<file path="src/rtl/sort_pkg.sv">
// Shared definitions for the nibble-key sorter and its consumers: bank geometry,
// streamer state encoding and the sort-order comparison helpers.
package sort_pkg;
  localparam int N     = 8;
  localparam int W     = 8;
  localparam int KEY_W = 4;
  localparam int HI_W  = W - KEY_W;
  localparam int IDX_W = $clog2(N);
  localparam int CNT_W = $clog2(N) + 1;

  typedef enum logic {IDLE, STREAM} state_t;

  function automatic logic [KEY_W-1:0] key_of(input logic [W-1:0] e);
    return e[KEY_W-1:0];
  endfunction

  function automatic logic [HI_W-1:0] hi_of(input logic [W-1:0] e);
    return e[W-1:KEY_W];
  endfunction

  // a may precede b: key ascending, ties broken by high bits descending
  function automatic logic in_order(input logic [W-1:0] a, input logic [W-1:0] b);
    return (key_of(a) < key_of(b)) ||
           ((key_of(a) == key_of(b)) && (hi_of(a) >= hi_of(b)));
  endfunction
endpackage

</file>
<file path="src/rtl/sort_order_checker.sv">
// Combinational bank inspection: flags any adjacent pair out of sort order and
// counts key groups as one plus the number of adjacent key changes.
module sort_order_checker
  import sort_pkg::*;
(
  input  logic [N*W-1:0]   load_data,
  output logic             order_err,
  output logic [CNT_W-1:0] grp_count
);
  logic [N-2:0] pair_bad;
  logic [N-2:0] key_chg;

  genvar gi;
  generate
    for (gi = 0; gi < N-1; gi++) begin : g_pair
      assign pair_bad[gi] = !in_order(load_data[gi*W +: W], load_data[(gi+1)*W +: W]);
      assign key_chg[gi]  = key_of(load_data[gi*W +: W]) != key_of(load_data[(gi+1)*W +: W]);
    end
  endgenerate

  assign order_err = |pair_bad;

  always_comb begin
    grp_count = CNT_W'(1);
    for (int i = 0; i < N-1; i++) begin
      grp_count = grp_count + CNT_W'(key_chg[i]);
    end
  end
endmodule

</file>
<file path="src/rtl/sorted_group_streamer.sv">
// Captures one sorted bank and streams it out one entry per handshake with
// key-group boundary flags; bank summary (group count, order error) is held per load.
module sorted_group_streamer
  import sort_pkg::*;
(
  input  logic             clk,
  input  logic             rst,
  input  logic             load_valid,
  output logic             load_ready,
  input  logic [N*W-1:0]   load_data,
  output logic             out_valid,
  input  logic             out_ready,
  output logic [W-1:0]     out_data,
  output logic [IDX_W-1:0] out_index,
  output logic             out_first,
  output logic             out_last,
  output logic             out_done,
  output logic [CNT_W-1:0] grp_count,
  output logic             order_err
);
  state_t             state_reg, state_next;
  logic [IDX_W-1:0]   idx_reg, idx_next;
  logic [W-1:0]       bank_reg [N];
  logic               order_err_reg;
  logic [CNT_W-1:0]   grp_count_reg;
  logic               chk_err;
  logic [CNT_W-1:0]   chk_grp;
  logic               load_fire, out_fire;
  logic [N-1:0]       first_vec, last_vec;

  sort_order_checker u_checker (
    .load_data (load_data),
    .order_err (chk_err),
    .grp_count (chk_grp)
  );

  assign load_ready = (state_reg == IDLE);
  assign out_valid  = (state_reg == STREAM);
  assign load_fire  = load_valid && load_ready;
  assign out_fire   = out_valid && out_ready;

  always_comb begin
    state_next = state_reg;
    idx_next   = idx_reg;
    case (state_reg)
      IDLE: begin
        if (load_fire) begin
          state_next = STREAM;
          idx_next   = '0;
        end
      end
      STREAM: begin
        if (out_fire) begin
          if (idx_reg == IDX_W'(N-1)) begin
            state_next = IDLE;
            idx_next   = '0;
          end else begin
            idx_next = idx_reg + IDX_W'(1);
          end
        end
      end
      default: begin
        state_next = IDLE;
        idx_next   = '0;
      end
    endcase
  end

  always_ff @(posedge clk) begin
    if (rst) begin
      state_reg     <= IDLE;
      idx_reg       <= '0;
      order_err_reg <= 1'b0;
      grp_count_reg <= '0;
    end else begin
      state_reg <= state_next;
      idx_reg   <= idx_next;
      if (load_fire) begin
        order_err_reg <= chk_err;
        grp_count_reg <= chk_grp;
      end
    end
  end

  // Bank storage is pure datapath; outputs are gated by out_valid instead of reset
  genvar gi;
  generate
    for (gi = 0; gi < N; gi++) begin : g_bank
      always_ff @(posedge clk) begin
        if (load_fire) begin
          bank_reg[gi] <= load_data[gi*W +: W];
        end
      end

      if (gi == 0) begin : g_first_edge
        assign first_vec[gi] = 1'b1;
      end else begin : g_first_cmp
        assign first_vec[gi] = key_of(bank_reg[gi]) != key_of(bank_reg[gi-1]);
      end

      if (gi == N-1) begin : g_last_edge
        assign last_vec[gi] = 1'b1;
      end else begin : g_last_cmp
        assign last_vec[gi] = key_of(bank_reg[gi]) != key_of(bank_reg[gi+1]);
      end
    end
  endgenerate

  assign out_data  = out_valid ? bank_reg[idx_reg] : '0;
  assign out_index = idx_reg;
  assign out_first = out_valid && first_vec[idx_reg];
  assign out_last  = out_valid && last_vec[idx_reg];
  assign out_done  = out_valid && (idx_reg == IDX_W'(N-1));
  assign grp_count = grp_count_reg;
  assign order_err = order_err_reg;
endmodule

</file>
<file path="config.mk">
export PLATFORM = asap7
export DESIGN_NAME = sorted_group_streamer
export DESIGN_NICKNAME = d
export VERILOG_FILES = /design/src/rtl/sort_pkg.sv /design/src/rtl/sort_order_checker.sv /design/src/rtl/sorted_group_streamer.sv
export SDC_FILE = /design/constraint.sdc
export NUM_CORES = 1
export LEC_CHECK = 0
export BUFFER_PORTS_ARGS = -buffer_cell BUFx2_ASAP7_75t_R
export CAP_MARGIN = 30
export CORE_MARGIN = 1.2
export CORE_UTILIZATION = 56
export CORNER = TC
export CTS_CLUSTER_SIZE = 30
export DETAILED_ROUTE_END_ITERATION = 10
export HOLD_SLACK_MARGIN = 15.0
export PLACE_DENSITY_LB_ADDON = 0.25
export SYNTH_ARGS = -nofsm -noshare
export SYNTH_HDL_FRONTEND = slang
export SYNTH_HIERARCHICAL = 1
export SYNTH_MINIMUM_KEEP_SIZE = 0
export SYNTH_SLANG_ARGS = --single-unit
</file>
<file path="constraint.sdc">
# times in ps, capacitances in fF
create_clock -name clk -period 550 [get_ports clk]
set_clock_uncertainty 15 [all_clocks]
set_input_delay 110 -clock clk [delete_from_list [all_inputs] [get_ports clk]]
set_output_delay 110 -clock clk [all_outputs]
set_load 2 [all_outputs]
</file>
After elaboration in Yosys (flattened, before gate mapping). Memories as Yosys holds them, arrays and structs flattened. A register that Yosys moved wholly into a read port is not among the register bits. Cells that the tools add are included.

$add $sub $neg: 8. $lt $le $gt $ge: 15. Equal/unequal tests: 31. Muxes and demuxes: 16. Bitwise operators: 1. Reductions and logical operators: 28.

Operators with widths (count): 4-bit != test (21); 4-bit equality test (7); 4-bit greater-or-equal comparator (7); 4-bit < comparator (7); 4-bit by 1-bit adder with 4-bit output (6); 3-bit two-way mux (5); 1-bit logical AND (12); 8-bit two-way mux (1); 1-bit logical NOT (7); 1-bit logical OR (7); 7-bit OR reduction (1); 1-bit binary-select mux with 3-bit select (2); 1-bit two-way mux (6); 3-bit one-hot mux with 2 select lines (1); 3-bit by 4-bit < comparator with 1-bit output, second input constant (1); 2-bit by 1-bit != test with 1-bit output, second input constant (2); 3-bit by 1-bit adder with 3-bit output, second input constant (1); 3-bit equality test, second input constant (1); 1-bit by 1-bit adder with 2-bit output, first input constant (1); 1-bit one-hot mux with 2 select lines (1); 2-bit AND reduction (1); 1-bit inverter (1).

Register bits: 9. Memory bits (writable): 64. Bits of input ports: 68. Output and inout port bits: 21. Word-level logic and storage cells: 104. Memories kept: 1.

Memory list: bank_reg (depth 8, bits a word 8, read ports 9, clocked after Yosys merged registers in 1, wr ports 8, RTL line sorted_group_streamer.sv:23) `logic [W-1:0] bank_reg [N];`.

Depth between registers and ports, before layout. Gate-level depths: netlist (run 1).

Depth in word-level cells: 8. Gate-level depth with buffers: 12. Gate-level depth less buffers: 12.

Modules after synthesis. The synthesis (run 1) kept the hierarchy.

Modules (own cells, without submodules): sorted_group_streamer (instances 1, cells each 451, area an instance 56.395 um^2, sequential area each 22.162 um^2); sort_order_checker (instances 1, cells each 170, area an instance 17.788 um^2, sequential area each 0.000 um^2).

Worst setup path before layout (run 1). No wires, ideal clock.

Path kind: in2reg. From: input load_data[16]. To: register grp_count_reg[2], in the netlist grp_count[2]. Library setup time: 6.8 ps. Arrival: 467.6 ps. Required time: 528.2 ps. Setup slack: 60.6 ps. Stages on the path: 12. Buffers on the path: 0. Path through: XOR2x2 OR4x2 FAx1 INVx1 FAx1 INVx1 FAx1 NOR2x1 AND3x1 NOR2x1 OR2x2 OA211x2.

Longest elaborated chain between the ends: 7. Elaborated cells between the ends (all ways): 8. Those cells by class: 6 x add/sub; 2 x eq/ne.

Ends and longest elaborated chain: start, declared (RTL line sorted_group_streamer.sv:10) `input logic [N*W-1:0] load_data,`; 4-bit != test (RTL line sort_order_checker.sv:17) `assign key_chg[gi] = key_of(load_data[gi*W +: W]) != key_of(load_data[(gi+1)*W +: W]);`; 4-bit by 1-bit adder with 4-bit output (RTL line sort_order_checker.sv:26) `grp_count = grp_count + CNT_W'(key_chg[i]);`; 4-bit by 1-bit adder with 4-bit output (*) (5 in series) (RTL line sort_order_checker.sv:26); named net chk_grp[2] (RTL line sorted_group_streamer.sv:27) `logic [CNT_W-1:0] chk_grp;`; end signal, assigned (RTL line sorted_group_streamer.sv:80) `grp_count_reg <= chk_grp;`; end, declared (RTL line sorted_group_streamer.sv:25) `logic [CNT_W-1:0] grp_count_reg;`.

Mark *: on every way through the listed nets, which the timed path passes. The rest lies on a longest branch. A chain may end at the register's enable or synchronous reset.

==> results.md, run 1 <==
* Clk pwr share at about 27%
* Sw power at approximately 0.00015 W
* Critical path peak fanout at around 40
* R2R Path End: bank_reg[2][4]
* Vias in the first global route at approximately 5400
* Synthesized flop and latch total at 76
* Clock Tree Buf Depth at 2
* Worst-path cell chain: BUFx3 > INVx1 > OA211x2 > AO21x1 > OA211x2 > BUFx2
* R2R Path Start: out_valid
* Depth of the most critical reg-to-reg path at 4
* Core box area at 130 µm²
* Worst-margin pin slew at around 150 ps
* Synth area leader: DFFHQNx1
* CTS tree: done
* CP dominant cell by count: OA211x2
* Placed insts at 770
* Mapped Cells at 621
* Syn nets at 693
* Synthesis-to-layout area growth at 12.8%
* P_leak at between 60 and 70 nW
* Reg area at 22.2 µm²
* Endpoint kind of the worst setup timing path: output pin
* Worst endpoint required time at between 400 and 500 ps
* Starting density of the core at 57.1%
* CP max stage delay at about 58 ps
* Setup Buffers After CTS at 0
* Pwr dens at 5980 nW/µm²
* Synthesized cell area at around 74 µm²
* Clock Tree Root: BUFx4
* Hold-fix buffers, CTS at 0
* Compound-cell area share of the yosys netlist at a little under a quarter
* Comb power frac at 30.8%
* Status: finished, final reports clean
* Yosys top cell area share at around 30%
* MaxCap Viol Count at 0
* Sequential-to-total area share from yosys stat at 29.9%
* Simple-gate share of the synthesized area at roughly 20%
* Share of synthesized cell area in full adder, half adder and majority cells at between 4 and 5%
* Crit path depth at 6
* Post-route insts no fill at 786
* IO Count at 89
* XOR/XNOR Fraction of Synth Area at approximately an eighth
* CP Class: flip-flop to output pin
* Worst path slowest cell: BUFx3
* Tot Pwr at between 0.0005 and 0.0006 W
* Post-Route WL at 1640 µm
* DRT iter0 DRCs at 185
* GRT overflow at 0
* Crit path buf inv count at 3
* Mean Syn Cell Area at roughly 0.12 µm²
* Flop pwr share at a little over two fifths
* Post-route ant nets at 0
* Flop2flop setup slack at between 200 and 250 ps
* Sw frac at 29.4%
* Top cells by count, synth: INVx1 (94), AO21x1 (90), DFFHQNx1 (76), NOR2x1 (49), OA211x2 (44)
* Dominant combinational cell family by area after synthesis: compound AO/OA/AOI/OAI gates
* Global-route usage over all layers at 10.4%
* CP arrival at a little under 400 ps
* # setup viols final at 0
* Detailed Place HPWL at 1270 µm
* Worst setup endpoint: out_data[4]
* VDD IR max at around 2.6 mV
* Multi-input gate area at roughly 45 µm²
* IO Port Bufs at 88
* Family with the most delay on the worst path: buffers and inverters
* Antenna Cells at 0
* DRC at 0
* Startpoint Class: flip-flop
* Row Count at between 40 and 50
* Final Hold Vio Count at 0
* Clock sink total at 76
* Gpl congestion at between 0.6 and 0.7
* Synth warn at 33
* Max-slew violations at 0
* Worst-path clk slew at between 20 and 30 ps
* Async SR Flop Fraction at 0%
* Number of gates resized after CTS at 0
* Drt first pass iters at 4
* Cell internal pwr at 0.000353 W
* Num CTS Buffers at 9
* Drt wl/cell at between 2 and 2.5 µm
* Final-layout fill cell count at ~700
* Relative slew slack at around 53%
* Clock H-tree levels at 3
* Most numerous cell in the Yosys netlist: INVx1
* Die outline width at around 14 µm
* Period utilisation layout at 93.4%
* Fin nets at roughly 770
* Fraction of layout cells with a size suffix above 1 at between 30% and 40%
* RSZ-0062 raised after global routing: no
* Worst-Skew Late Latency at approximately 65 ps
* Die area at 193 µm²
* Hold Crit Class: primary input to flip-flop
* Largest net degree at the start of global routing at 42
* Max FFs per register at 64
* First-pass GRT wire length at ~2600 µm
* Via density at 7.23
* Vias at 5685
* Leading post-synthesis cells by cell area: DFFHQNx1 (30%), AO21x1 (11%), XOR2x2 (8.9%)
* Count of cell types in the netlist at 34
* Setup_tns at 0 ps
* Min Tclk post-route at slightly above 500 ps
* FMAX at just under 2000 MHz
* Ys flop type: DFFHQNx1
* Die Ht at ~14 µm
worst register-to-register path: stages (launching register included):
cell      delay [ps]
DFFHQNx1         114
AND2x2            89
BUFx3             72
NOR2x1            24
AO21x1            25
cell usage in the layout (no fill, tap or decap), types with 3 or more instances in the layout:
| cell | synthesis | final |
|---|---|---|
| AND2x2 | 8 | 8 |
| AND3x1 | 36 | 36 |
| AND4x1 | 4 | 4 |
| AO21x1 | 90 | 90 |
| AO221x1 | 6 | 6 |
| AO22x1 | 5 | 5 |
| AOI21x1 | 3 | 3 |
| BUFx2 | 26 | 88 |
| BUFx3 | 6 | 9 |
| BUFx4 | 0 | 9 |
| DFFHQNx1 | 76 | 76 |
| FAx1 | 4 | 4 |
| INVx1 | 94 | 94 |
| MAJx2 | 22 | 22 |
| NAND2x1 | 33 | 33 |
| NOR2x1 | 49 | 49 |
| OA211x2 | 44 | 44 |
| OA21x2 | 8 | 8 |
| OR2x2 | 11 | 11 |
| OR3x1 | 12 | 12 |
| OR4x1 | 8 | 8 |
| OR5x1 | 3 | 3 |
| XNOR2x2 | 16 | 16 |
| XOR2x2 | 41 | 41 |
worst min path at each step:
stage | from | to | slack, ps | cells after the start
final | rst | out_index[2] | 47 | 2
after global routing | rst | flip-flop | 44 | 2
after CTS | rst | out_index[2] | 46 | 2
after detailed placement | bank_reg[7][7] | bank_reg[7][7] | 50 | 2
after global placement | bank_reg[7][7] | bank_reg[7][7] | 50 | 2
after floorplan | bank_reg[3][4] | bank_reg[3][4] | 49 | 2
through the flow:
step	util, %	setup WS (ps)	hold WS, ps	instance area [µm²]
after floorplan	-	60.6	48.6	74.2
after global placement	62.7	41.4	50.0	81.4
after detailed placement	62.7	34.6	50.0	81.4
after CTS	64.5	41.5	46.4	83.7
after global routing	64.5	23.9	44.4	83.7
final	64.5	36.4	47.5	83.7
metal layers:
layer	wire length, µm	track usage, %
M7	0	0
M6	0	0
M5	73	4.04
M4	178	2.84
M3	796	20.9
M2	595	22.9
area by class of cell:
class | count | area share (%)
inverters | 96 | 5.05
clock inverters | 3 | 0.296
well taps | 84 | 2.93
clock buffers | 13 | 2.42
multi-input cells | 417 | 54.2
repair buffers | 97 | 8.61
flip-flops and latches | 76 | 26.5
power groups by stage:
stage / combinational, W / clock, W / sequential (W)
3_3_place_gp: 0.000152 / 0 / 0.000216
2_1_floorplan: 0.000125 / 0 / 0.000213
6_report: 0.000154 / 0.000136 / 0.000210
4_1_cts: 0.000154 / 0.000137 / 0.000210
5_1_grt: 0.000161 / 0.000142 / 0.000212
3_5_place_dp: 0.000153 / 0 / 0.000217
cell families after synthesis:
group / Yosys count
AO/OA/AOI/OAI: 167
AND/OR/NAND/NOR: 165
buffers and inverters: 128
flip-flops: 76
XOR/XNOR: 59
adder cells (fa/ha/maj): 26
(Power assumes the default switching activity.)
==> run 2: changes to the inputs <==
Settings changed: CTS_BUF_LIST set to BUFx8_ASAP7_75t_R.
==> run 2 against run 1 <==
Global-route usage is essentially flat; total power rose by 0.23%; register-to-register slack better by 3 ps; sequential power barely moved; utilization up 0.056 points; largest cell class unchanged; largest power group unchanged.
==> results.md, run 2 (same netlist as run 1, synthesis figures left out) <==
* CTS tree: done
* Commonest non-fill, non-tap cell in the layout: INVx1
* Max-slew violations at 0 (unchanged)
* Worst-path clk slew at 16 ps (-9 ps)
* FMAX at 1990 MHz (+2.3%)
* Starting density of the core at 57.1% (unchanged)
* Final Hold Vio Count at 0 (unchanged)
* Die outline width at 13.9 µm (unchanged)
* Flop2flop setup slack at 211 ps (+3 ps)
* Die area at 193 µm² (unchanged)
* Largest net degree at the start of global routing at 42 (unchanged)
* Detailed Place HPWL at 1270 µm (unchanged)
* Worst endpoint required time at 425 ps (about the same)
* CP arrival at 377 ps (-11 ps)
* Hold Crit Class: flip-flop to flip-flop
* GRT busiest layer: M2
* IO Port Bufs at 88 (unchanged)
* Pwr dens at 5990 nW/µm² (+0.14%)
* Max FFs per register at 64 (unchanged)
* Status: finished, final reports clean
* Num CTS Buffers at 9 (unchanged)
* Setup Buffers After CTS at 0 (unchanged)
* Min Tclk post-route at 502 ps (-11.4 ps)
* VDD IR max at 2.34 mV (-9.2%)
* Placed insts at 770 (unchanged)
* Vias at 5675 (-0.18%)
* Reg area at 22.2 µm² (unchanged)
* DRC at 0 (unchanged)
* Final-layout fill cell count at 705 (-0.56%)
* Vias in the first global route at 5368 (+0.19%)
* Worst hold stages at 2 (unchanged)
* Row Count at 42 (unchanged)
* Worst min-delay path startpoint: bank_reg[0][4]
* Die Ht at 13.9 µm (unchanged)
* Most frequent cells in the layout: INVx1 (94), AO21x1 (90), BUFx2 (88)
* Post-route insts no fill at 786 (unchanged)
* GR M2 Demand/Resource at 23.0% (+0.12 points)
* Hold-fix buffers, CTS at 0 (unchanged)
* Worst path slowest cell: INVx1
* Hold path endpoint: bank_reg[0][4]
* Clock H-tree levels at 3 (unchanged)
* Global-route usage over all layers at 10.4% (+0.014 points)
* Setup_tns at 0 ps (unchanged)
* Number of gates resized after CTS at 0 (unchanged)
* Period utilisation layout at 91.3% (-2.1 points)
* Setup ws final at 47.8 ps (+11.4 ps)
* CP Class: flip-flop to output pin
* CP dominant cell by count: OA211x2
* Clock Tree Root: BUFx8
* Startpoint Class: flip-flop
* Fraction of layout cells with a size suffix above 1 at 38.2% (unchanged)
* Relative slew slack at 54.7% (+1.4 points)
* Crit path buf inv count at 3 (unchanged)
* P_leak at 67.2 nW (about the same)
* # setup viols final at 0 (unchanged)
* Hold slack at 50.5 ps (+3.04 ps)
* Core box area at 130 µm² (unchanged)
* Post-route ant nets at 0 (unchanged)
* First-pass GRT wire length at 2590 µm (+0.23%)
* Antenna Cells at 0 (unchanged)
* DRT iter0 DRCs at 200 (+8.1%)
* Util after Layout at 64.5% (about the same)
* Post-Route WL at 1650 µm (+0.55%)
* Drt first pass iters at 4 (unchanged)
* CP max stage delay at 59 ps (about the same)
* Multi-input gate area at 45.4 µm² (unchanged)
* Via density at 7.22 (-0.18%)
* GR M3 Demand/Resource at 21.0% (+0.095 points)
* Critical path peak fanout at 41 (unchanged)
* Worst-margin pin slew at 145 ps (-4.54 ps)
* Drt wl/cell at 2.10 µm (+0.55%)
* Grt M4 use at 2.96% (+0.12 points)
* R2R Path Start: out_valid
* Fin nets at 769 (unchanged)
* Clock Tree Buf Depth at 2 (unchanged)
* RSZ-0062 raised after global routing: no
* Worst-path cell chain: BUFx3 > INVx1 > OA211x2 > AO21x1 > OA211x2 > BUFx2
* MaxCap Viol Count at 0 (unchanged)
* GRT overflow at 0 (unchanged)
* Endpoint kind of the worst setup timing path: output pin
* Synthesis-to-layout area growth at 12.9% (about the same)
* DP Worst Slack at 34.6 ps (unchanged)
* Clock sink total at 76 (unchanged)
* Worst-Skew Late Latency at 54 ps (-10 ps)
* IO Count at 89 (unchanged)
* Gpl congestion at 0.633 (unchanged)
* R2R Path End: bank_reg[2][4]
* Family with the most delay on the worst path: buffers and inverters
* Depth of the most critical reg-to-reg path at 4 (unchanged)
==> run 2: through the flow <==
| stage | cell area (µm²) | power, W |
|---|---|---|
| 2_1_floorplan | 74.2 | 0.000338 |
| 6_report | 83.8 | 0.000501 |
| 4_1_cts | 83.8 | 0.000502 |
| 5_1_grt | 83.8 | 0.000516 |
| 3_5_place_dp | 81.4 | 0.000370 |
| 3_3_place_gp | 81.4 | 0.000368 |
==> run 2: metal layers <==
metal  vias up  routed length (µm)  share of wire, %
M5           4                  68               4.1
M4          69                 175                11
M3         378                 802                49
M2        2996                 602                36
M7           -                   0                 0
M6           0                   4              0.24
M1        2228                   -                 -
==> run 2: worst max path at each step <==
| stage | to | cells past startpoint |
|---|---|---|
| 2_1_floorplan | grp_count[2] | 12 |
| 3_3_place_gp | grp_count[2] | 14 |
| 3_5_place_dp | grp_count[2] | 14 |
| 4_1_cts | out_data[4] | 6 |
| 5_1_grt | out_data[4] | 6 |
| 6_report | out_data[4] | 6 |
==> run 2: area by class of cell <==
type | count | area share [%]
clock buffers | 11 | 2.30
clock inverters | 5 | 0.505
inverters | 96 | 5.05
multi-input cells | 417 | 54.2
flip-flops and latches | 76 | 26.5
well taps | 84 | 2.92
repair buffers | 97 | 8.60
==> run 2: worst register-to-register path: stages (launching register included) <==
cell and delay [ps]:
DFFHQNx1 110, AND2x2 88, BUFx3 72, NOR2x1 24
AO21x1 25
==> run 2: where the power goes <==
group	total, W	internal [W]	switching, W
Clock	0.000136	0.0000719	0.0000641
Combinational	0.000154	0.0000884	0.0000656
Sequential	0.000211	0.000191	0.0000200
Total	0.000501	0.000352	0.000150
==> run 3: changes to the inputs <==
Settings changed: BUFFER_PORTS_ARGS -buffer_cell BUFx2_ASAP7_75t_R to -buffer_cell BUFx4_ASAP7_75t_R.
==> run 3 against run 2 <==
Die area unchanged; worst setup slack worse by 8.4 ps; highest routed layer is now M5; clock-buffer cell count unchanged; final cell count shrank 0.38%; critical endpoint unchanged; largest cell class unchanged; combinational power rose by 5%; worst hold slack better by 0.22 ps; critical path depth did not move.
==> results.md, run 3 (same netlist as run 1, synthesis figures left out) <==
* MaxCap Viol Count at 0 (unchanged)
* Clock H-tree levels at 3 (unchanged)
* Via density at 7.37 (+2.0%)
* Commonest non-fill, non-tap cell in the layout: INVx1
* RSZ-0062 raised after global routing: no
* Fin nets at 767 (-0.26%)
* Hold Crit Class: flip-flop to flip-flop
* Final Hold Vio Count at 0 (unchanged)
* Worst path slowest cell: INVx1
* Hold-fix buffers, CTS at 0 (unchanged)
* Crit path depth at 6 (unchanged)
* CP max stage delay at 59 ps (about the same)
* CTS tree: done
* First-pass GRT wire length at 2630 µm (+1.5%)
* Core box area at 130 µm² (unchanged)
* DRT iter0 DRCs at 122 (-39%)
* Die Ht at 13.9 µm (unchanged)
* Fraction of layout cells with a size suffix above 1 at 37.6% (-0.55 points)
* CP dominant cell by count: OA211x2
* Die outline width at 13.9 µm (unchanged)
* Setup ws final at 39.4 ps (-8.44 ps)
* Largest net degree at the start of global routing at 42 (unchanged)
* Min Tclk post-route at 511 ps (+8.44 ps)
* Startpoint Class: flip-flop
* Worst-margin pin slew at 166 ps (+20.7 ps)
* Finished Cell Area at 86.1 µm² (+2.8%)
* Synthesis-to-layout area growth at 16.1%
* Clock Tree Root: BUFx8
* Clock sink total at 76 (unchanged)
* Flop2flop setup slack at 178 ps (-33 ps)
* Worst endpoint required time at 425 ps (about the same)
* Gpl congestion at 0.620 (-2.1%)
* P_leak at 72.0 nW (+7.3%)
* Row Count at 42 (unchanged)
* VDD IR max at 2.21 mV (-5.4%)
* Family with the most delay on the worst path: buffers and inverters
* Global-route usage over all layers at 10.6% (+0.21 points)
* Clock Tree Buf Depth at 2 (unchanged)
* Relative slew slack at 48.2% (-6.5 points)
* DRC at 0 (unchanged)
* Worst-Skew Late Latency at 53 ps (about the same)
* Period utilisation layout at 92.8% (+1.5 points)
* Post-route insts no fill at 783 (-0.38%)
* Max FFs per register at 64 (unchanged)
* GRT overflow at 0 (unchanged)
* M3 WL at 843 µm (+5.1%)
* CP arrival at 386 ps (+8 ps)
* # setup viols final at 0 (unchanged)
* Number of gates resized after CTS at 0 (unchanged)
* Most frequent cells in the layout: INVx1 (96), AO21x1 (90), BUFx4 (88)
* Vias in the first global route at 5517 (+2.8%)
* Depth of the most critical reg-to-reg path at 5 (+1)
* CP Class: flip-flop to output pin
* M4 wire length at 162 µm (-7.4%)
* Num CTS Buffers at 9 (unchanged)
* Setup_tns at 0 ps (unchanged)
* Placed Area at 84.0 µm² (+3.2%)
* IO Count at 89 (unchanged)
* R2R Path End: bank_reg[2][2]
* Worst setup endpoint: out_data[4]
* Wire length on M2 at 594 µm (-1.3%)
* Detailed Place HPWL at 1290 µm (+2.2%)
* Max-slew violations at 0 (unchanged)
* Antenna Cells at 0 (unchanged)
* Endpoint kind of the worst setup timing path: output pin
* Worst-path cell chain: BUFx3 > INVx1 > OA211x2 > AO21x1 > OA211x2 > BUFx4
* Vias at 5767 (+1.6%)
* DP Worst Slack at 31.2 ps (-3.38 ps)
* Tot Pwr at 0.000499 W (-0.52%)
* Status: finished, final reports clean
* Worst-path clk slew at 15 ps (about the same)
* Pwr dens at 5790 nW/µm² (-3.2%)
* Critical path peak fanout at 41 (unchanged)
* R2R Path Start: out_valid
* Crit path buf inv count at 3 (unchanged)
* FMAX at 1960 MHz (-1.7%)
* Die area at 193 µm² (unchanged)
* Drt first pass iters at 4 (unchanged)
* Drt wl/cell at 2.14 µm (+1.7%)
* Starting density of the core at 57.1% (unchanged)
* Placed insts at 768 (-0.26%)
* Setup Buffers After CTS at 0 (unchanged)
* Post-Route WL at 1680 µm (+1.3%)
* IO Port Bufs at 88 (unchanged)
* Post-route ant nets at 0 (unchanged)
==> run 3: how the worst min path moves through the flow <==
stage,startpoint,to,slack (ps),cells after the start
after floorplan,bank_reg[3][4],bank_reg[3][4],49,2
after global placement,bank_reg[7][7],bank_reg[7][7],50,2
after detailed placement,bank_reg[0][6],bank_reg[0][6],50,2
after CTS,bank_reg[5][7],bank_reg[5][7],51,2
after global routing,bank_reg[5][6],bank_reg[5][6],52,2
final,bank_reg[3][5],bank_reg[3][5],51,2
==> run 3: per-layer routing <==
metal	up-vias	share of wire (%)	GRT usage [%]
M1	2225	-	-
M3	382	50	22.5
M5	0	4.5	4.23
M2	3085	35	22.0
M7	-	0	0
M6	0	0	0
M4	75	9.7	3.00
==> run 3: worst register-to-register path, stage by stage (launching register included) <==
cell and delay (ps):
DFFHQNx1 96, BUFx3 54, AND2x2 86, BUFx10 60, NOR2x1 30, AO21x1 25
==> run 3: cell type report <==
| cell class | instances | area, µm² |
|---|---|---|
| tap | 84 | 2.45 |
| clock inverter | 4 | 0.204 |
| fill | 687 | 43.7 |
| timing repair buffer | 95 | 9.77 |
| inverter | 96 | 4.23 |
| sequential | 76 | 22.2 |
| clock buffer | 11 | 1.92 |
| multi-input combinational | 417 | 45.4 |
==> run 3: power breakdown <==
part           internal [W]  switching (W)
logic             0.0000953      0.0000661
clock network     0.0000691      0.0000566
registers          0.000192      0.0000199
==> run 3: per-stage QoR <==
stage | util [%] | hold WS, ps
floorplan | - | 48.6
global placement | 64.7 | 50.0
detailed placement | 64.7 | 50.4
CTS | 66.3 | 50.8
global route | 66.3 | 52.1
finish | 66.3 | 50.7
